--- src/rtl/line_pattern_scanner.sv ---
// rtl/line_pattern_scanner.sv - sequential per-channel line form classifier with start/done handshake
// Optional feature macro: PATTERN_SCORE_EN (weighted score accumulation).
module line_pattern_scanner #(
  parameter int HALF = 4,
  parameter int WIN  = 5,
  parameter int DIRS = 4
) (
  input  logic                                      clk,
  input  logic                                      rst_n,
  input  logic                                      start,
  input  logic [DIRS*(2*HALF+1)-1:0]                own,
  input  logic [DIRS*(2*HALF+1)-1:0]                opp,
  output logic                                      busy,
  output logic                                      done,
  output logic [2:0]                                type_max,
  output logic [((DIRS > 1) ? $clog2(DIRS) : 1)-1:0] dir_max,
  output logic [15:0]                               score
);

  localparam int LINE = 2*HALF + 1;
  localparam int NB   = DIRS*LINE;
  localparam int CW   = $clog2(HALF + 1);
  localparam int NW   = $clog2(LINE + 1);
  localparam int DW   = (DIRS > 1) ? $clog2(DIRS) : 1;

  localparam logic [2:0] S_IDLE     = 3'd0;
  localparam logic [2:0] S_SCAN_L   = 3'd1;
  localparam logic [2:0] S_SCAN_R   = 3'd2;
  localparam logic [2:0] S_CLASSIFY = 3'd3;
  localparam logic [2:0] S_DONE     = 3'd4;

  localparam logic [2:0] M_RUN  = 3'd0;
  localparam logic [2:0] M_GAP  = 3'd1;
  localparam logic [2:0] M_ADD  = 3'd2;
  localparam logic [2:0] M_TAIL = 3'd3;
  localparam logic [2:0] M_BLK  = 3'd4;

  localparam logic [CW-1:0] HALF_C = CW'(HALF);
  localparam logic [CW-1:0] ONE_C  = CW'(1);
  localparam logic [NW-1:0] LINE_C = NW'(LINE);
  localparam logic [NW-1:0] CNT1_C = NW'(1);
  localparam logic [DW-1:0] LAST_C = DW'(DIRS - 1);
  localparam logic [NB-1:0] LSB_C  = NB'(1);
  localparam logic [7:0]    W0_C   = 8'(WIN);
  localparam logic [7:0]    W1_C   = 8'(WIN - 1);
  localparam logic [7:0]    W2_C   = 8'(WIN - 2);
  localparam logic [7:0]    W3_C   = 8'(WIN - 3);

  logic [2:0]    state;
  logic [CW-1:0] step;
  logic [DW-1:0] chan;
  logic [NB-1:0] own_q, opp_q;
  logic [2:0]    mark_l, mark_r;
  logic [CW-1:0] z_l, a_l, zc_l, z_r, a_r, zc_r;
  logic [NW-1:0] cnt;

  function automatic logic [CW-1:0] sat_inc(input logic [CW-1:0] x);
    return (x == HALF_C) ? x : x + 1'b1;
  endfunction

  assign busy = (state == S_SCAN_L) || (state == S_SCAN_R) || (state == S_CLASSIFY);
  assign done = (state == S_DONE);

  // Cell under inspection: left side walks down from centre, right side walks up.
  int   pos;
  logic cell_opp, cell_own;
  always_comb begin
    pos = int'(chan) * LINE +
          ((state == S_SCAN_L) ? (HALF - int'(step)) : (HALF + int'(step)));
    cell_opp = |((opp_q >> pos) & LSB_C);
    cell_own = |((own_q >> pos) & LSB_C) && !cell_opp;
  end

  logic [2:0]    cur_mark, nx_mark;
  logic [CW-1:0] cur_z, cur_a, cur_zc, nx_z, nx_a, nx_zc;
  logic [NW-1:0] nx_cnt;
  always_comb begin
    cur_mark = (state == S_SCAN_L) ? mark_l : mark_r;
    cur_z    = (state == S_SCAN_L) ? z_l    : z_r;
    cur_a    = (state == S_SCAN_L) ? a_l    : a_r;
    cur_zc   = (state == S_SCAN_L) ? zc_l   : zc_r;
    nx_mark  = cur_mark;
    nx_z     = cur_z;
    nx_a     = cur_a;
    nx_zc    = cur_zc;
    nx_cnt   = cnt;
    case (cur_mark)
      M_RUN: begin
        if (cell_opp)      nx_mark = M_BLK;
        else if (cell_own) nx_cnt  = (cnt == LINE_C) ? cnt : cnt + 1'b1;
        else begin nx_mark = M_GAP; nx_z = ONE_C; end
      end
      M_GAP: begin
        if (cell_opp)      nx_mark = M_BLK;
        else if (cell_own) begin nx_mark = M_ADD; nx_a = ONE_C; end
        else               nx_z = sat_inc(cur_z);
      end
      M_ADD: begin
        if (cell_opp)      nx_mark = M_BLK;
        else if (cell_own) nx_a = sat_inc(cur_a);
        else begin nx_mark = M_TAIL; nx_zc = ONE_C; end
      end
      M_TAIL: begin
        if (cell_opp || cell_own) nx_mark = M_BLK;
        else                      nx_zc = sat_inc(cur_zc);
      end
      default: nx_mark = M_BLK;
    endcase
  end

  // Form classification for the channel just scanned; first matching rule wins.
  logic [7:0] c8, zl, zr, al, ar, zcl, zcr;
  logic [2:0] cls;
  always_comb begin
    c8  = 8'(cnt);
    zl  = 8'(z_l);  zr  = 8'(z_r);
    al  = 8'(a_l);  ar  = 8'(a_r);
    zcl = 8'(zc_l); zcr = 8'(zc_r);
    cls = 3'd0;
    if (c8 >= W0_C)
      cls = 3'd7;
    else if (c8 == W1_C)
      cls = (zl != 8'd0 && zr != 8'd0) ? 3'd6 : ((zl + zr != 8'd0) ? 3'd5 : 3'd0);
    else if ((zl == 8'd1 && c8 + al >= W1_C) || (zr == 8'd1 && c8 + ar >= W1_C))
      cls = 3'd5;
    else if (c8 == W2_C)
      cls = (zl != 8'd0 && zr != 8'd0 && zl + zr >= 8'd3) ? 3'd4 :
            ((zl + zr >= 8'd2) ? 3'd3 : 3'd0);
    else if (zl == 8'd1 && c8 + al == W2_C)
      cls = (zcl != 8'd0 && zr != 8'd0) ? 3'd4 : ((zcl + zr != 8'd0) ? 3'd3 : 3'd0);
    else if (zr == 8'd1 && c8 + ar == W2_C)
      cls = (zcr != 8'd0 && zl != 8'd0) ? 3'd4 : ((zcr + zl != 8'd0) ? 3'd3 : 3'd0);
    else if (c8 == W3_C)
      cls = (zl != 8'd0 && zr != 8'd0 && zl + zr >= 8'd4) ? 3'd2 :
            ((zl + zr >= 8'd3) ? 3'd1 : 3'd0);
  end

`ifdef PATTERN_SCORE_EN
  logic [15:0] score_q;
  logic [15:0] weight;
  logic [16:0] score_sum;
  always_comb begin
    case (cls)
      3'd1:    weight = 16'd1;
      3'd2:    weight = 16'd4;
      3'd3:    weight = 16'd8;
      3'd4:    weight = 16'd32;
      3'd5:    weight = 16'd64;
      3'd6:    weight = 16'd512;
      3'd7:    weight = 16'd4096;
      default: weight = 16'd0;
    endcase
    score_sum = {1'b0, score_q} + {1'b0, weight};
  end
  assign score = score_q;
`else
  assign score = 16'h0000;
`endif

  always_ff @(posedge clk) begin
    if (!rst_n) begin
      state    <= S_IDLE;
      step     <= '0;
      chan     <= '0;
      own_q    <= '0;
      opp_q    <= '0;
      mark_l   <= M_RUN;
      mark_r   <= M_RUN;
      z_l      <= '0; a_l <= '0; zc_l <= '0;
      z_r      <= '0; a_r <= '0; zc_r <= '0;
      cnt      <= CNT1_C;
      type_max <= 3'd0;
      dir_max  <= '0;
`ifdef PATTERN_SCORE_EN
      score_q  <= 16'h0000;
`endif
    end else begin
      case (state)
        S_IDLE: begin
          if (start) begin
            own_q    <= own;
            opp_q    <= opp;
            type_max <= 3'd0;
            dir_max  <= '0;
`ifdef PATTERN_SCORE_EN
            score_q  <= 16'h0000;
`endif
            chan     <= '0;
            step     <= ONE_C;
            mark_l   <= M_RUN;
            mark_r   <= M_RUN;
            z_l      <= '0; a_l <= '0; zc_l <= '0;
            z_r      <= '0; a_r <= '0; zc_r <= '0;
            cnt      <= CNT1_C;
            state    <= S_SCAN_L;
          end
        end
        S_SCAN_L: begin
          mark_l <= nx_mark; z_l <= nx_z; a_l <= nx_a; zc_l <= nx_zc;
          cnt    <= nx_cnt;
          if (step == HALF_C) begin
            step  <= ONE_C;
            state <= S_SCAN_R;
          end else begin
            step  <= step + 1'b1;
          end
        end
        S_SCAN_R: begin
          mark_r <= nx_mark; z_r <= nx_z; a_r <= nx_a; zc_r <= nx_zc;
          cnt    <= nx_cnt;
          if (step == HALF_C) state <= S_CLASSIFY;
          else                step  <= step + 1'b1;
        end
        S_CLASSIFY: begin
          if (cls > type_max) begin
            type_max <= cls;
            dir_max  <= chan;
          end
`ifdef PATTERN_SCORE_EN
          score_q <= score_sum[16] ? 16'hFFFF : score_sum[15:0];
`endif
          if (chan == LAST_C) begin
            state <= S_DONE;
          end else begin
            chan   <= chan + 1'b1;
            step   <= ONE_C;
            mark_l <= M_RUN;
            mark_r <= M_RUN;
            z_l    <= '0; a_l <= '0; zc_l <= '0;
            z_r    <= '0; a_r <= '0; zc_r <= '0;
            cnt    <= CNT1_C;
            state  <= S_SCAN_L;
          end
        end
        S_DONE:  state <= S_IDLE;
        default: state <= S_IDLE;
      endcase
    end
  end

endmodule

--- config.mk ---
export PLATFORM = ihp-sg13g2
export DESIGN_NAME = line_pattern_scanner
export DESIGN_NICKNAME = d
export VERILOG_FILES = /design/src/rtl/line_pattern_scanner.sv
export SDC_FILE = /design/constraint.sdc
export NUM_CORES = 1
export LEC_CHECK = 0
export ABC_AREA = 1
export BUFFER_PORTS_ARGS = -buffer_cell sg13g2_buf_2
export CELL_PAD_IN_SITES_DETAIL_PLACEMENT = 0
export CELL_PAD_IN_SITES_GLOBAL_PLACEMENT = 1
export CORE_ASPECT_RATIO = 1.2
export CORE_MARGIN = 20
export CORE_UTILIZATION = 45
export CTS_CLUSTER_DIAMETER = 150
export DETAILED_ROUTE_END_ITERATION = 16
export MAX_ROUTING_LAYER = Metal4
export PLACE_DENSITY_LB_ADDON = 0.1
export SLEW_MARGIN = 20
export SYNTH_ARGS = -nofsm -noshare
export SYNTH_HDL_FRONTEND = slang
export SYNTH_SLANG_ARGS = --single-unit
--- constraint.sdc ---
create_clock -name clk -period 2.6 [get_ports clk]
set_input_delay 0 -clock clk [delete_from_list [all_inputs] [get_ports clk]]
set_output_delay 0 -clock clk [all_outputs]
set_load 0.03 [all_outputs]
=== Word-level counts from Yosys, hierarchy flattened ===
Index checks and enable logic that the tools add are counted.

* $lt $le $gt $ge: 7
* Reduce and logical (&&, ||, !) cells: 38
* Shifts and indexed selects: 2
* Equality and inequality tests: 30
* Add/sub/neg operators: 14
* Mux-type cells: 80
* Multipliers: 1

{| class="wikitable"
|+ Operators by type and width
! kind !! number
|-
| $mux W3 || 46
|-
| $pmux W3 S3 || 8
|-
| $shr A36 B32 Y1 || 2
|-
| $pmux W3 S4 || 3
|-
| $add A7 B32 Y32 || 1
|-
| $mux W32 || 1
|-
| $ge A8 B3 Y1 const B || 3
|-
| $mux W4 || 6
|-
| $pmux W3 S2 || 4
|-
| $reduce_bool A8 Y1 || 3
|-
| $reduce_bool A3 Y1 || 7
|-
| $mux W2 || 8
|-
| $eq A3 B3 Y1 const B || 5
|-
| $reduce_and A3 Y1 || 5
|-
| $add A3 B1 Y3 const B || 4
|-
| $add A3 B3 Y4 || 3
|-
| $eq A3 B1 Y1 const B || 4
|-
| $eq A3 B2 Y1 const B || 4
|-
| $pmux W4 S3 || 1
|-
| $add A4 B3 Y5 || 2
|-
| $eq A5 B2 Y1 const B || 2
|-
| $logic_and A1 B1 Y1 || 10
|-
| $ne A2 B1 Y1 const B || 5
|-
| $ne A2 B2 Y1 const B || 5
|-
| 24 further kinds || 30
|}

* Output and inout bits: 23
* Input port bits: 75
* Register bits after elaboration: 113
* Word-level logic and storage cells: 188

=== Depth between registers and ports, before layout ===
Gate-level depths: netlist (run 1).

* Word-level depth: 14
* Gate-level depth with buffers: 26
* Depth with buffers taken out: 25

=== Worst setup path after synthesis (run 1) ===
OpenSTA, ideal clock, no wires.

* Path kind: register to register
* Start: register state[0]
* End: register zc_l[2]
* Library setup time: 0.126 ns
* Data arrival time: 1.900 ns
* Buffers on the path: 2
* Slack: 0.574 ns
* Data required time: 2.474 ns
* Cell stages (with the launch flop): 23
* Period minus slack after synthesis: 2.026 ns
* Cells stage by stage: dfrbpq_1 -> buf_8 -> inv_4 -> nor3_2 -> nand2_2 -> nand3_1 -> nor2b_2 -> xnor2_1 -> buf_8 -> o21ai_1 -> nand2_1 -> nand2_1 -> nand3_1 -> nand2_2 -> a21oi_2 -> inv_2 -> nor2_2 -> nand2_2 -> nor2_2 -> nand2_1 -> o21ai_1 -> nand2_1 -> a21oi_1

* Cells in the longest elaborated chain, start to end: 10
* Elaborated cells between the ends (all ways): 26
* Classes of those cells: add/sub: 2; eq/ne: 7; shift: 2; mux: 9; reduce/logical: 6

{| class="wikitable"
|+ Ends and longest elaborated chain
! element !! RTL line !! source
|-
| from (decl) || 49 || <nowiki>logic [2:0] state;</nowiki>
|-
| from (signal assigned) || 162 || <nowiki>state <= S_IDLE;</nowiki>
|-
| from (signal assigned) || 195 || <nowiki>state <= S_SCAN_L;</nowiki>
|-
| from (signal assigned) || 203 || <nowiki>state <= S_SCAN_R;</nowiki>
|-
| $eq A3 B1 Y1 || n/a ||
|-
| $mux W32 || 69 || <nowiki>((state == S_SCAN_L) ? (HALF - int'(step)) : (HALF + int'(step)));</nowiki>
|-
| $add A7 B32 Y32 || 68 || <nowiki>pos = int'(chan) * LINE +</nowiki>
|-
| $shr A36 B32 Y1 || 70 || <nowiki>cell_opp = |((opp_q >> pos) & LSB_C);</nowiki>
|-
| $logic_not A1 Y1 || 71 || <nowiki>cell_own = |((own_q >> pos) & LSB_C) && !cell_opp;</nowiki>
|-
| $logic_and A1 B1 Y1 || 71 ||
|-
| $mux W3 / $logic_or A1 B1 Y1 (equally long branches) || 100, 104 ||
|-
| $mux W3, on equally long branches || 99, 104 ||
|-
| $pmux W3 S2 || 87 || <nowiki>case (cur_mark)</nowiki>
|-
| $pmux W3 S3 || 178 || <nowiki>case (state)</nowiki>
|-
| to (signal assigned) || 199 || <nowiki>mark_l <= nx_mark; z_l <= nx_z; a_l <= nx_a; zc_l <= nx_zc;</nowiki>
|-
| to (decl) || 54 || <nowiki>logic [CW-1:0] z_l, a_l, zc_l, z_r, a_r, zc_r;</nowiki>
|}

Several ways; a longest one is shown, not always the timed one.
A chain may end at the register's enable or synchronous reset.

=== Final worst setup path (run 1) ===
* Start: register state[1]
* End: register cnt[3]

* Cells in the longest elaborated chain, start to end: 8
* Elaborated cells between the ends (all ways): 22
* Classes of those cells: add/sub: 1; eq/ne: 9; shift: 2; mux: 3; reduce/logical: 7

{| class="wikitable"
|+ Ends and longest elaborated chain
! element !! RTL line !! source
|-
| $eq A3 B1 Y1 || 69, 78, 178 ||
|-
| $mux W32 || 69 ||
|-
| $add A7 B32 Y32 || 68 ||
|-
| $shr A36 B32 Y1 || 70 ||
|-
| $logic_not A1 Y1 || 71 ||
|-
| $logic_and A1 B1 Y1 || 71 ||
|-
| $ne A2 B1 Y1 (no line) || n/a ||
|-
| $reduce_and A7 Y1 (no line) || n/a ||
|-
| to (signal assigned) || 200 || <nowiki>cnt <= nx_cnt;</nowiki>
|-
| to (signal assigned) || 210 || <nowiki>cnt <= nx_cnt;</nowiki>
|-
| to (decl) || 55 || <nowiki>logic [NW-1:0] cnt;</nowiki>
|}

Several ways; a longest one is shown, not always the timed one.

==> results of run 1 <==
[metrics by stage]
step / total power [mW] / std cells / utilization [%] / cell area (µm²)
detailed placement: 5.21 / 1148 / 52.0 / 13900
global route: 8.33 / 1307 / 63.3 / 16900
CTS: 7.88 / 1295 / 63.0 / 16800
finish: 7.88 / 1307 / 63.3 / 16900
global placement: 5.20 / 1148 / 52.0 / 13900
floorplan: 4.65 / 1065 / - / 13200
[synthesized netlist by cell type]
master,count
nand2_1,153
nor2_1,48
o21ai_1,126
xnor2_1,10
nor2b_1,2
nor2b_2,1
nor3_2,1
inv_1,133
tiehi,1
a21o_1,1
inv_4,1
nand4_1,2
nand3_1,47
or2_1,1
a21oi_2,2
buf_2,4
nand3b_1,4
buf_1,62
tielo,1
inv_2,4
xor2_1,3
a22oi_1,4
nor4_1,4
nand2b_1,11
and3_1,1
nand2_2,7
nor2_2,3
nor3_1,20
dfrbpq_1,113
a221oi_1,1
buf_4,2
a21oi_1,161
buf_8,3
and2_1,1
[worst reg2reg max path, stage delays in order (launching register included)]
cell      delay [ns]
dfrbpq_1        0.23
inv_2           0.06
nand3_1         0.15
nand2_1         0.10
nand3_1         0.14
a21oi_2         0.11
nand2_1         0.10
nand2_2         0.07
buf_1           0.12
nand2_1         0.06
nand3_1         0.05
nand2_1         0.06
nand2_1         0.04
nand2_1         0.05
nand2_1         0.04
nand2_1         0.05
nand2_1         0.06
nand2_2         0.08
nor2_2          0.08
nand3_1         0.17
nand2_1         0.10
inv_1           0.08
nor4_1          0.13
nor3_1          0.06
[what timing repair did]
action                                  4_1_cts  5_1_grt
endpoints found under the setup margin        0       25
setup buffers                                 0       12
gates resized for setup                       0        1
hold buffers                                 83        0
hold endpoints to repair                     78        0
[kinds of logic (layout without fill, tap and decap cells)]
kind of cell,Yosys count,after routing,share of synthesized area (%)
DFF,113,113,45.1
AOI/OAI and AO/OA,295,295,22.0
other,2,129,0.118
xor gates and xnor gates,13,13,1.54
and+or+nand+nor,306,306,20.1
buffers and inverters,209,451,11.0
[metal layers]
| layer | global-route usage [%] | vias up | part of all wire [%] |
|---|---|---|---|
| Metal1 | - | 3732 | - |
| Metal2 | 23.5 | 2970 | 60 |
| Metal3 | 11.5 | 97 | 38 |
| Metal4 | 0.150 | 0 | 2.3 |
| Metal5 | - | - | 0 |
[power by group through the flow]
stage | Combinational [mW] | Clock, mW | Sequential [mW]
floorplan | 1.58 | 0 | 3.08
global placement | 2.08 | 0 | 3.12
detailed placement | 2.08 | 0 | 3.13
CTS | 2.18 | 2.59 | 3.11
global route | 2.51 | 2.68 | 3.15
finish | 2.21 | 2.56 | 3.11
[final cells by class]
| type | instances | share of cell area, % |
|---|---|---|
| Tie cell | 129 | 5.54 |
| Multi-Input combinational cell | 614 | 31.7 |
| Clock inverter | 15 | 0.483 |
| Timing Repair Buffer | 249 | 16.1 |
| Sequential cell | 113 | 32.8 |
| Clock buffer | 49 | 8.90 |
| Inverter | 138 | 4.52 |
[how the worst min path moves through the flow]
| stage | endpoint | start | slack [ns] |
|---|---|---|---|
| after CTS | opp_q[14] | opp[14] | 0.18 |
| after detailed placement | own_q[1] | own[1] | 0.21 |
| after global placement | opp_q[3] | opp[3] | 0.21 |
| after floorplan | opp_q[0] | opp[0] | 0.14 |
| after global routing | opp_q[21] | opp[21] | 0.18 |
| final | opp_q[14] | opp[14] | 0.21 |
[placed cells by master, fill, tap and decap left out, types with 2 or more instances in the layout]
master         instances
a21oi_1              161
a21oi_2                2
a22oi_1                4
buf_1                 78
buf_16                16
buf_2                 88
buf_8                 33
dfrbpq_1             112
dlygate4sd3_1         83
inv_1                148
inv_2                  4
nand2_1              153
nand2_2                7
nand2b_1              11
nand3_1               47
nand3b_1               4
nand4_1                2
nor2_1                48
nor2_2                 3
nor2b_1                2
nor3_1                20
nor4_1                 4
o21ai_1              126
tiehi                113
tielo                 16
xnor2_1               10
xor2_1                 3
==> impl_metrics.tcl, run 1 <==
set metrics [dict create \
    switching_share_pct 29.1 \
    tns_ns 0 \
    cp_num_cells 23 \
    routed_wl_um 26300 \
    routed-wl-metal3_um 9910 \
    synth_area_um2 12300 \
    r2r_setup_slack_ns 0.28 \
    worst_slack_ns 0.275 \
    holdPathStages 4 \
    grt-ovfl-total 0 \
    crit_path_end_kind "register" \
    fin_skew_ns 0.00932 \
    seq_area_um2 5540 \
    crit_path_start "state[1]" \
    endpoint "cnt[3]" \
    setup_viol 0 \
    dieArea_um2 42100 \
    ys_seq_area_share_pct 45.1 \
    n_fill_cell 1456 \
    failed_checks "max-fanout violations" \
    p_int_mw 5.59 \
    clk_pin_slew_ns 0.02 \
    avgRoutedWirePerCell_um 20.1 \
    cts_made_buffers 49 \
    final_layout_size_suffix_gt1_share_pct 12.0 \
    power_frac_comb_pct 28.1 \
    dpl.hpwl_um 19700 \
    drv_fanout 1 \
    post-route-period-util_pct 89.4 \
    drt_first_pass_iters 4 \
    grt_max_degree 17 \
    critPathArrivalTime_ns 2.57 \
    cp.required_ns 2.84 \
    hold_viol 0 \
    core_um2 26700 \
    max_stage_delay_ns 0.23 \
    port_buffers 81 \
    ys_ff_latch 113 \
    synth.avg_cell_area_um2 13.1 \
    clk_latency_ns 0.37 \
    via_per_inst 5.20 \
    maxSlewHeadroom_pct 80.1 \
    path_cells "inv_2 > nand3_1 > nand2_1 > nand3_1 > a21oi_2 > nand2_1 > nand2_2 > buf_1 > nand2_1 > nand3_1 > nand2_1 > nand2_1 > nand2_1 > nand2_1 > nand2_1 > nand2_1 > nand2_2 > nor2_2 > nand3_1 > nand2_1 > inv_1 > nor4_1 > nor3_1" \
    grt_antenna_before_repair 0 \
    path_max_fanout 6 \
    pre_cts_ws_ns 0.133 \
    final_antenna_net_count 0 \
    fin_nets 1369 \
    p_sw_mw 2.29 \
    gp_congestion 0.656 \
    critPathBufInv 3 \
    first_global_vias 6907 \
    peakVddDrop_v 0.00966 \
    clockRootBuffer "buf_8" \
    drv_cap 0 \
    ys_top_cells_by_area "dfrbpq_1 45%, a21oi_1 12%, o21ai_1 9.3%" \
    path_class "reg -> reg" \
    clk_path_buf_depth 3 \
    path_common_cell "nand2_1" \
    powerDensity_nw_per_um2 466 \
    cts_tree "done" \
    hp-class "in -> reg" \
    p_leak_nw 711 \
    rr_endpoint "cnt[3]" \
    synth.distinct_cells 34 \
    start_util_pct 45.9 \
    crit_path_start_kind "register" \
    ys_warn_count 1 \
    slowest_stage "dfrbpq_1" \
    clock-sinks 113 \
    diodes 0 \
    tightest_slew_ns 0.500 \
    dieHeight_um 221 \
    grtUsageTotal_pct 11.7 \
    yosysTopAreaCell "dfrbpq_1" \
    hold_ws_ns 0.209 \
    r2r_cells 23 \
    rows 47 \
    period_minus_slack_ns 2.32 \
    die_width_um 191 \
    pwr-share-clk_pct 32.5 \
    first_iter_violations 285 \
    outcome "complete, but fails checks" \
    drv_slew 0 \
    areaGrowthSynthToFinish_pct 37.9 \
    drc 0 \
    synth_cells 938 \
    top_regs "opp_q: 36 flops, own_q: 36 flops, cnt: 4 flops" \
    wl_metal4_um 608 \
    r2r_start "state[1]" \
    max_freq_mhz 430 \
    io_pins 98 \
    taps 0 \
    cp_top_family "simple AND/OR/NAND/NOR gates" \
    wl_metal2_um 15800 \
    dr_total_vias 6799 \
    yosysTopAreaCellShare_pct 45.1 \
    multiInputGateArea_um2 5360 \
    grt_pass1_wl_um 41800 \
    htreeDepth 5 \
    seq_power_share_pct 39.5 \
]
Power figures use the tool's default switching activity.
==> run 2: changes to the inputs <==
- ABC_AREA: 1 -> not set
- CORE_UTILIZATION: 45 -> 47
==> run 2 against run 1 <==
Net effect:
- maximum frequency fell by 3.6%
- critical path depth is 9 lower
- via count grew 14%
- critical path type unchanged
- final cell count is 2.8% higher
- count of clock-buffer cells in the layout unchanged
- clock skew shrank 0.0028 ns
- power decreased by 29%
- sequential power is 21% lower
- die area grew 11%
- sequential cell count stayed put
- the flow still finishes with violations (max-fanout violations)
- wire length rose by 28%
==> impl_metrics.tcl, run 2 <==
set metrics [dict create \
    clk_latency_ns 0.37 \
    final_antenna_net_count 0 \
    r2r_start "step[0]" \
    drv_cap 0 \
    synth_cells 976 \
    fin_skew_ns 0.00648 \
    diodes 0 \
    max_freq_mhz 415 \
    critPathArrivalTime_ns 2.65 \
    synth_area_um2 14500 \
    rr_endpoint "zc_l[2]" \
    dp_cells 1200 \
    clock-sinks 113 \
    fin_nets 1405 \
    top_regs "opp_q: 36 flops, own_q: 36 flops, cnt: 4 flops" \
    drt_first_pass_iters 5 \
    r2r_setup_slack_ns 0.19 \
    clk_pin_slew_ns 0.03 \
    final_cell_mix "113 x dfrbpq_1, 113 x tiehi, 106 x mux2_1" \
    tns_ns 0 \
    first_global_vias 7762 \
    htreeDepth 5 \
    start_util_pct 48.0 \
    n_fill_cell 1615 \
    setup_viol 0 \
    path_class "reg -> reg" \
    final_area_um2 19100 \
    dpl.hpwl_um 26000 \
    yosysTopAreaCellShare_pct 38.2 \
    first_iter_violations 539 \
    grt_pass1_wl_um 52600 \
    cts_made_buffers 49 \
    post-route-period-util_pct 92.8 \
    drc 0 \
    areaGrowthSynthToFinish_pct 31.7 \
    port_buffers 81 \
    avgRoutedWirePerCell_um 25.1 \
    endpoint "zc_l[2]" \
    yosysTopAreaCell "dfrbpq_1" \
    rows 50 \
    dieHeight_um 232 \
    drv_fanout 1 \
    total_power_mw 5.62 \
    grtUsageTotal_pct 13.5 \
    die_width_um 200 \
    synth.avg_cell_area_um2 14.8 \
    clockRootBuffer "buf_8" \
    hp-start "rst_n" \
    ys_top_cells_by_area "dfrbpq_1 38%, mux2_1 13%, and2_1 6.1%" \
    place_area_um2 16200 \
    p_leak_nw 815 \
    dieArea_um2 46500 \
    outcome "complete, but fails checks" \
    r2r_cells 14 \
    synth.distinct_cells 35 \
    cts_tree "done" \
    maxSlewHeadroom_pct 81.7 \
    crit_path_start_kind "register" \
    grt-ovfl-total 0 \
    core_um2 30200 \
    fin_cells 1343 \
    tightest_slew_ns 0.460 \
    ys_seq_area_share_pct 38.2 \
    final_layout_size_suffix_gt1_share_pct 12.1 \
    gp_congestion 0.648 \
    clk_path_buf_depth 3 \
    ys_ff_latch 113 \
    period_minus_slack_ns 2.41 \
    failed_checks "max-fanout violations" \
    ys_warn_count 1 \
    peakVddDrop_v 0.00695 \
    hold_viol 0 \
    grt_antenna_before_repair 0 \
    cp.required_ns 2.84 \
    drv_slew 0 \
    via_per_inst 5.78 \
    dr_total_vias 7766 \
    powerDensity_nw_per_um2 295 \
    grt_setup_unrepaired "false" \
    taps 0 \
    routed_wl_um 33800 \
    path_max_fanout 6 \
    crit_path_start "step[0]" \
    synth_flop_cell "dfrbpq_1" \
    io_pins 98 \
    synthTopCellsByCount "113 x dfrbpq_1, 106 x mux2_1, 98 x and2_1" \
    crit_path_end_kind "register" \
    grt_max_degree 17 \
    hp-class "in -> reg" \
    synth.most_common_cell "dfrbpq_1" \
]
[run 2: critical path: stages, from the launching register on]
cell and delay (ns):
dfrbpq_1 0.22, buf_1 0.18, xor2_1 0.24, buf_2 0.16
mux2_1 0.21, mux2_1 0.14, a221oi_1 0.20, a221oi_1 0.11
buf_2 0.11, buf_1 0.09, nor3_1 0.13, buf_1 0.13
nand2_1 0.15, a21oi_1 0.12, o21ai_1 0.08
[run 2: per-stage QoR]
stage / hold WS, ns / util, % / worst slack, ns
6_report: 0.235 / 63.2 / 0.188
5_1_grt: 0.236 / 63.2 / 0.00981
4_1_cts: 0.228 / 63.0 / 0.112
3_5_place_dp: 0.225 / 53.7 / 0.133
3_3_place_gp: 0.222 / 53.7 / 0.174
2_1_floorplan: 0.161 / - / 0.454
[run 2: how the worst min path moves through the flow]
stage,endpoint,slack [ns],depth (start not counted)
after global placement,opp_q[1],0.22,2
after floorplan,state[0],0.16,2
final,chan[1],0.24,3
after CTS,chan[1],0.23,3
after detailed placement,opp_q[1],0.23,2
after global routing,chan[0],0.24,3
[run 2: logic make-up after synthesis]
group / count (synthesis) / synth area share, %
AO/OA/AOI/OAI: 198 / 13.7
buffers and inverters: 132 / 6.77
multiplexers: 111 / 14.6
XOR/XNOR: 17 / 1.70
other: 2 / 0.100
flip-flops: 113 / 38.2
AND/OR/NAND/NOR: 403 / 24.9
[run 2: what timing repair did]
| item | CTS | global route |
|---|---|---|
| hold buffers | 74 | 0 |
| setup buffers | 0 | 5 |
| setup endpoints to repair | 0 | 25 |
| gates resized for setup | 0 | 9 |
| endpoints found under the hold margin | 77 | 0 |
[run 2: report_power, final]
part | switching (mW) | total [mW] | internal (mW)
Sequential | 0.0317 | 2.47 | 2.44
Clock | 0.737 | 2.57 | 1.84
Combinational | 0.270 | 0.573 | 0.303
[run 2: layer usage]
metal   vias to the layer above  part of all wire, %  wire length [µm]  GRT usage [%]
Metal1                     4059                    -                 -              -
Metal2                     3460                   57             19100           26.9
Metal3                      247                   38             12800           13.2
Metal4                        0                  5.7              1910          0.506
Metal5                        -                    0                 0              -
[run 2: layout make-up]
| class | instances | area (µm²) | share of cell area [%] |
|---|---|---|---|
| Multi-Input combinational cell | 729 | 7970 | 41.7 |
| Sequential cell | 113 | 5540 | 29.0 |
| Timing Repair Buffer | 275 | 2880 | 15.1 |
| Clock buffer | 49 | 1500 | 7.88 |
| Tie cell | 129 | 936 | 4.90 |
| Inverter | 33 | 183 | 0.960 |
| Clock inverter | 15 | 81.6 | 0.428 |
==> run 3: changes to the inputs <==
- CTS_CLUSTER_SIZE: not set -> 7
- clock period: 2.6 -> 3.03 ns (I/O delays scaled with it)
==> run 3 against run 2 <==
Net effect:
- the run still ends with max-fanout violations unresolved
- core utilization decreased by 0.99 points
- wire length decreased by 2.3%
- sequential power decreased by 14%
- via count decreased by 2.5%
- global-route usage decreased by 0.22 points
- die area unchanged
- first-iteration DRC count decreased by 22%
- sequential share of layout area increased by 0.46 points
- final cell count decreased by 2.5%
- worst setup slack improved by 0.083 ns
- maximum frequency decreased by 13%
- combinational power decreased by 17%
- critical endpoint is now z_r[2]
- highest routed layer unchanged
==> impl_metrics.tcl, run 3 (synthesis gave the netlist of run 2 again) <==
set metrics [dict create \
    cp_num_cells 11 \
    rr_endpoint "z_r[2]" \
    io_pins 98 \
    wl_metal2_um 19100 \
    grt_antenna_before_repair 0 \
    clk_path_buf_depth 3 \
    failed_checks "max-fanout violations" \
    crit_path_end_kind "register" \
    routed_wl_um 33000 \
    peakVddDrop_v 0.0146 \
    drv_fanout 1 \
    port_buffers 81 \
    dr_total_vias 7574 \
    period_minus_slack_ns 2.76 \
    dieArea_um2 46500 \
    drv_cap 0 \
    dieHeight_um 232 \
    critPathArrivalTime_ns 3.00 \
    r2r_start "state[0]" \
    diodes 0 \
    critPathBufInv 0 \
    final_area_um2 18800 \
    final_cell_mix "113 x dfrbpq_1, 113 x tiehi, 106 x mux2_1" \
    worst_slack_ns 0.271 \
    start_util_pct 48.0 \
    first_iter_violations 422 \
    powerDensity_nw_per_um2 256 \
    fin_cells 1310 \
    gp_congestion 0.651 \
    clock-sinks 113 \
    die_width_um 200 \
    tns_ns 0 \
    hold_viol 0 \
    dp_cells 1172 \
    n_fill_cell 1614 \
    dpl.hpwl_um 25100 \
    ctsResizeCount 0 \
    path_max_fanout 8 \
    max_stage_delay_ns 0.38 \
    place_area_um2 16000 \
    grt_setup_unrepaired "false" \
    outcome "complete, but fails checks" \
    tightest_slew_ns 0.516 \
    p_int_mw 3.92 \
    core_um2 30200 \
    htreeDepth 5 \
    routed-wl-metal3_um 12600 \
    p_leak_nw 832 \
    slowest_stage "nor2b_1" \
    cp_top_family "simple AND/OR/NAND/NOR gates" \
    final_layout_size_suffix_gt1_share_pct 10.6 \
    cp.required_ns 3.27 \
    wl_metal4_um 1330 \
    pwr-share-clk_pct 45.9 \
    via_per_inst 5.78 \
    cts_tree "done" \
    fin_skew_ns 0.00567 \
    endpoint "z_r[2]" \
    drv_slew 0 \
    post-route-period-util_pct 91.1 \
    final_antenna_net_count 0 \
    crit_path_start_kind "register" \
    crit_path_start "state[0]" \
    avgRoutedWirePerCell_um 25.2 \
    grt_pass1_wl_um 52100 \
    areaGrowthSynthToFinish_pct 29.7 \
    seq_power_share_pct 44.2 \
    r2r_setup_slack_ns 0.27 \
    taps 0 \
    first_global_vias 7833 \
    path_class "reg -> reg" \
    grt-ovfl-total 0 \
    cts_made_buffers 49 \
    hp-class "in -> reg" \
    switching_share_pct 18.4 \
    drt_first_pass_iters 4 \
    hp-start "rst_n" \
    p_sw_mw 0.882 \
    pre_cts_ws_ns 0.273 \
    r2r_cells 11 \
    rows 50 \
    grtUsageTotal_pct 13.3 \
    clk_pin_slew_ns 0.03 \
    power_frac_comb_pct 9.9 \
    setup_viol 0 \
    top_regs "opp_q: 36 flops, own_q: 36 flops, cnt: 4 flops" \
    max_freq_mhz 362 \
    grt_max_degree 17 \
    fin_nets 1372 \
    maxSlewHeadroom_pct 79.4 \
    clk_latency_ns 0.37 \
    drc 0 \
    path_cells "nor2b_1 > nand3_1 > a21oi_1 > or2_1 > a221oi_1 > a21oi_1 > nand4_1 > or2_1 > nand3b_1 > a221oi_1 > o21ai_1" \
    clockRootBuffer "buf_8" \
]
[run 3: per-layer routing]
metal	vias up	share of wire, %	global-route usage, %
Metal5	-	0	-
Metal3	179	38	13.4
Metal2	3393	58	26.2
Metal1	4002	-	-
Metal4	0	4.0	0.206
[run 3: power groups by stage]
stage / registers [mW] / logic (mW) / clock network [mW]
2_1_floorplan: 2.12 / 0.321 / 0
3_3_place_gp: 2.14 / 0.408 / 0
3_5_place_dp: 2.14 / 0.408 / 0
4_1_cts: 2.13 / 0.468 / 2.22
5_1_grt: 2.13 / 0.519 / 2.31
6_report: 2.12 / 0.475 / 2.21
[run 3: area by class of cell]
| class | instances | area, µm² | area share (%) |
|---|---|---|---|
| Inverter | 33 | 180 | 0.956 |
| Clock buffer | 49 | 1500 | 8.00 |
| Timing Repair Buffer | 242 | 2600 | 13.8 |
| Sequential cell | 113 | 5540 | 29.5 |
| Clock inverter | 15 | 81.6 | 0.434 |
| Multi-Input combinational cell | 729 | 7960 | 42.3 |
| Tie cell | 129 | 936 | 4.98 |
[run 3: through the flow]
step / hold slack, ns / power [mW] / util, %
2_1_floorplan: 0.161 / 2.44 / -
3_3_place_gp: 0.228 / 2.55 / 53.0
3_5_place_dp: 0.237 / 2.55 / 53.0
4_1_cts: 0.219 / 4.81 / 62.2
5_1_grt: 0.235 / 4.96 / 62.2
6_report: 0.234 / 4.80 / 62.2
[run 3: worst min path at each step]
| stage | end | slack, ns | cells past startpoint |
|---|---|---|---|
| after floorplan | state[0] | 0.16 | 2 |
| final | step[2] | 0.23 | 4 |
| after global routing | step[2] | 0.23 | 4 |
| after CTS | step[2] | 0.22 | 4 |
| after detailed placement | step[2] | 0.24 | 3 |
| after global placement | step[2] | 0.23 | 3 |
[run 3: repair_timing]
| item | 4_1_cts | 5_1_grt |
|---|---|---|
| setup buffers | 0 | 0 |
| hold buffers | 74 | 0 |
| setup endpoints to repair | 0 | 0 |
| hold endpoints to repair | 77 | 0 |
[run 3: worst reg2reg max path, stage delays in order, from the launching register on]
cell      delay (ns)
dfrbpq_1        0.24
nor2b_1         0.38
nand3_1         0.32
a21oi_1         0.16
or2_1           0.18
a221oi_1        0.11
a21oi_1         0.10
nand4_1         0.30
or2_1           0.25
nand3b_1        0.31
a221oi_1        0.20
o21ai_1         0.08
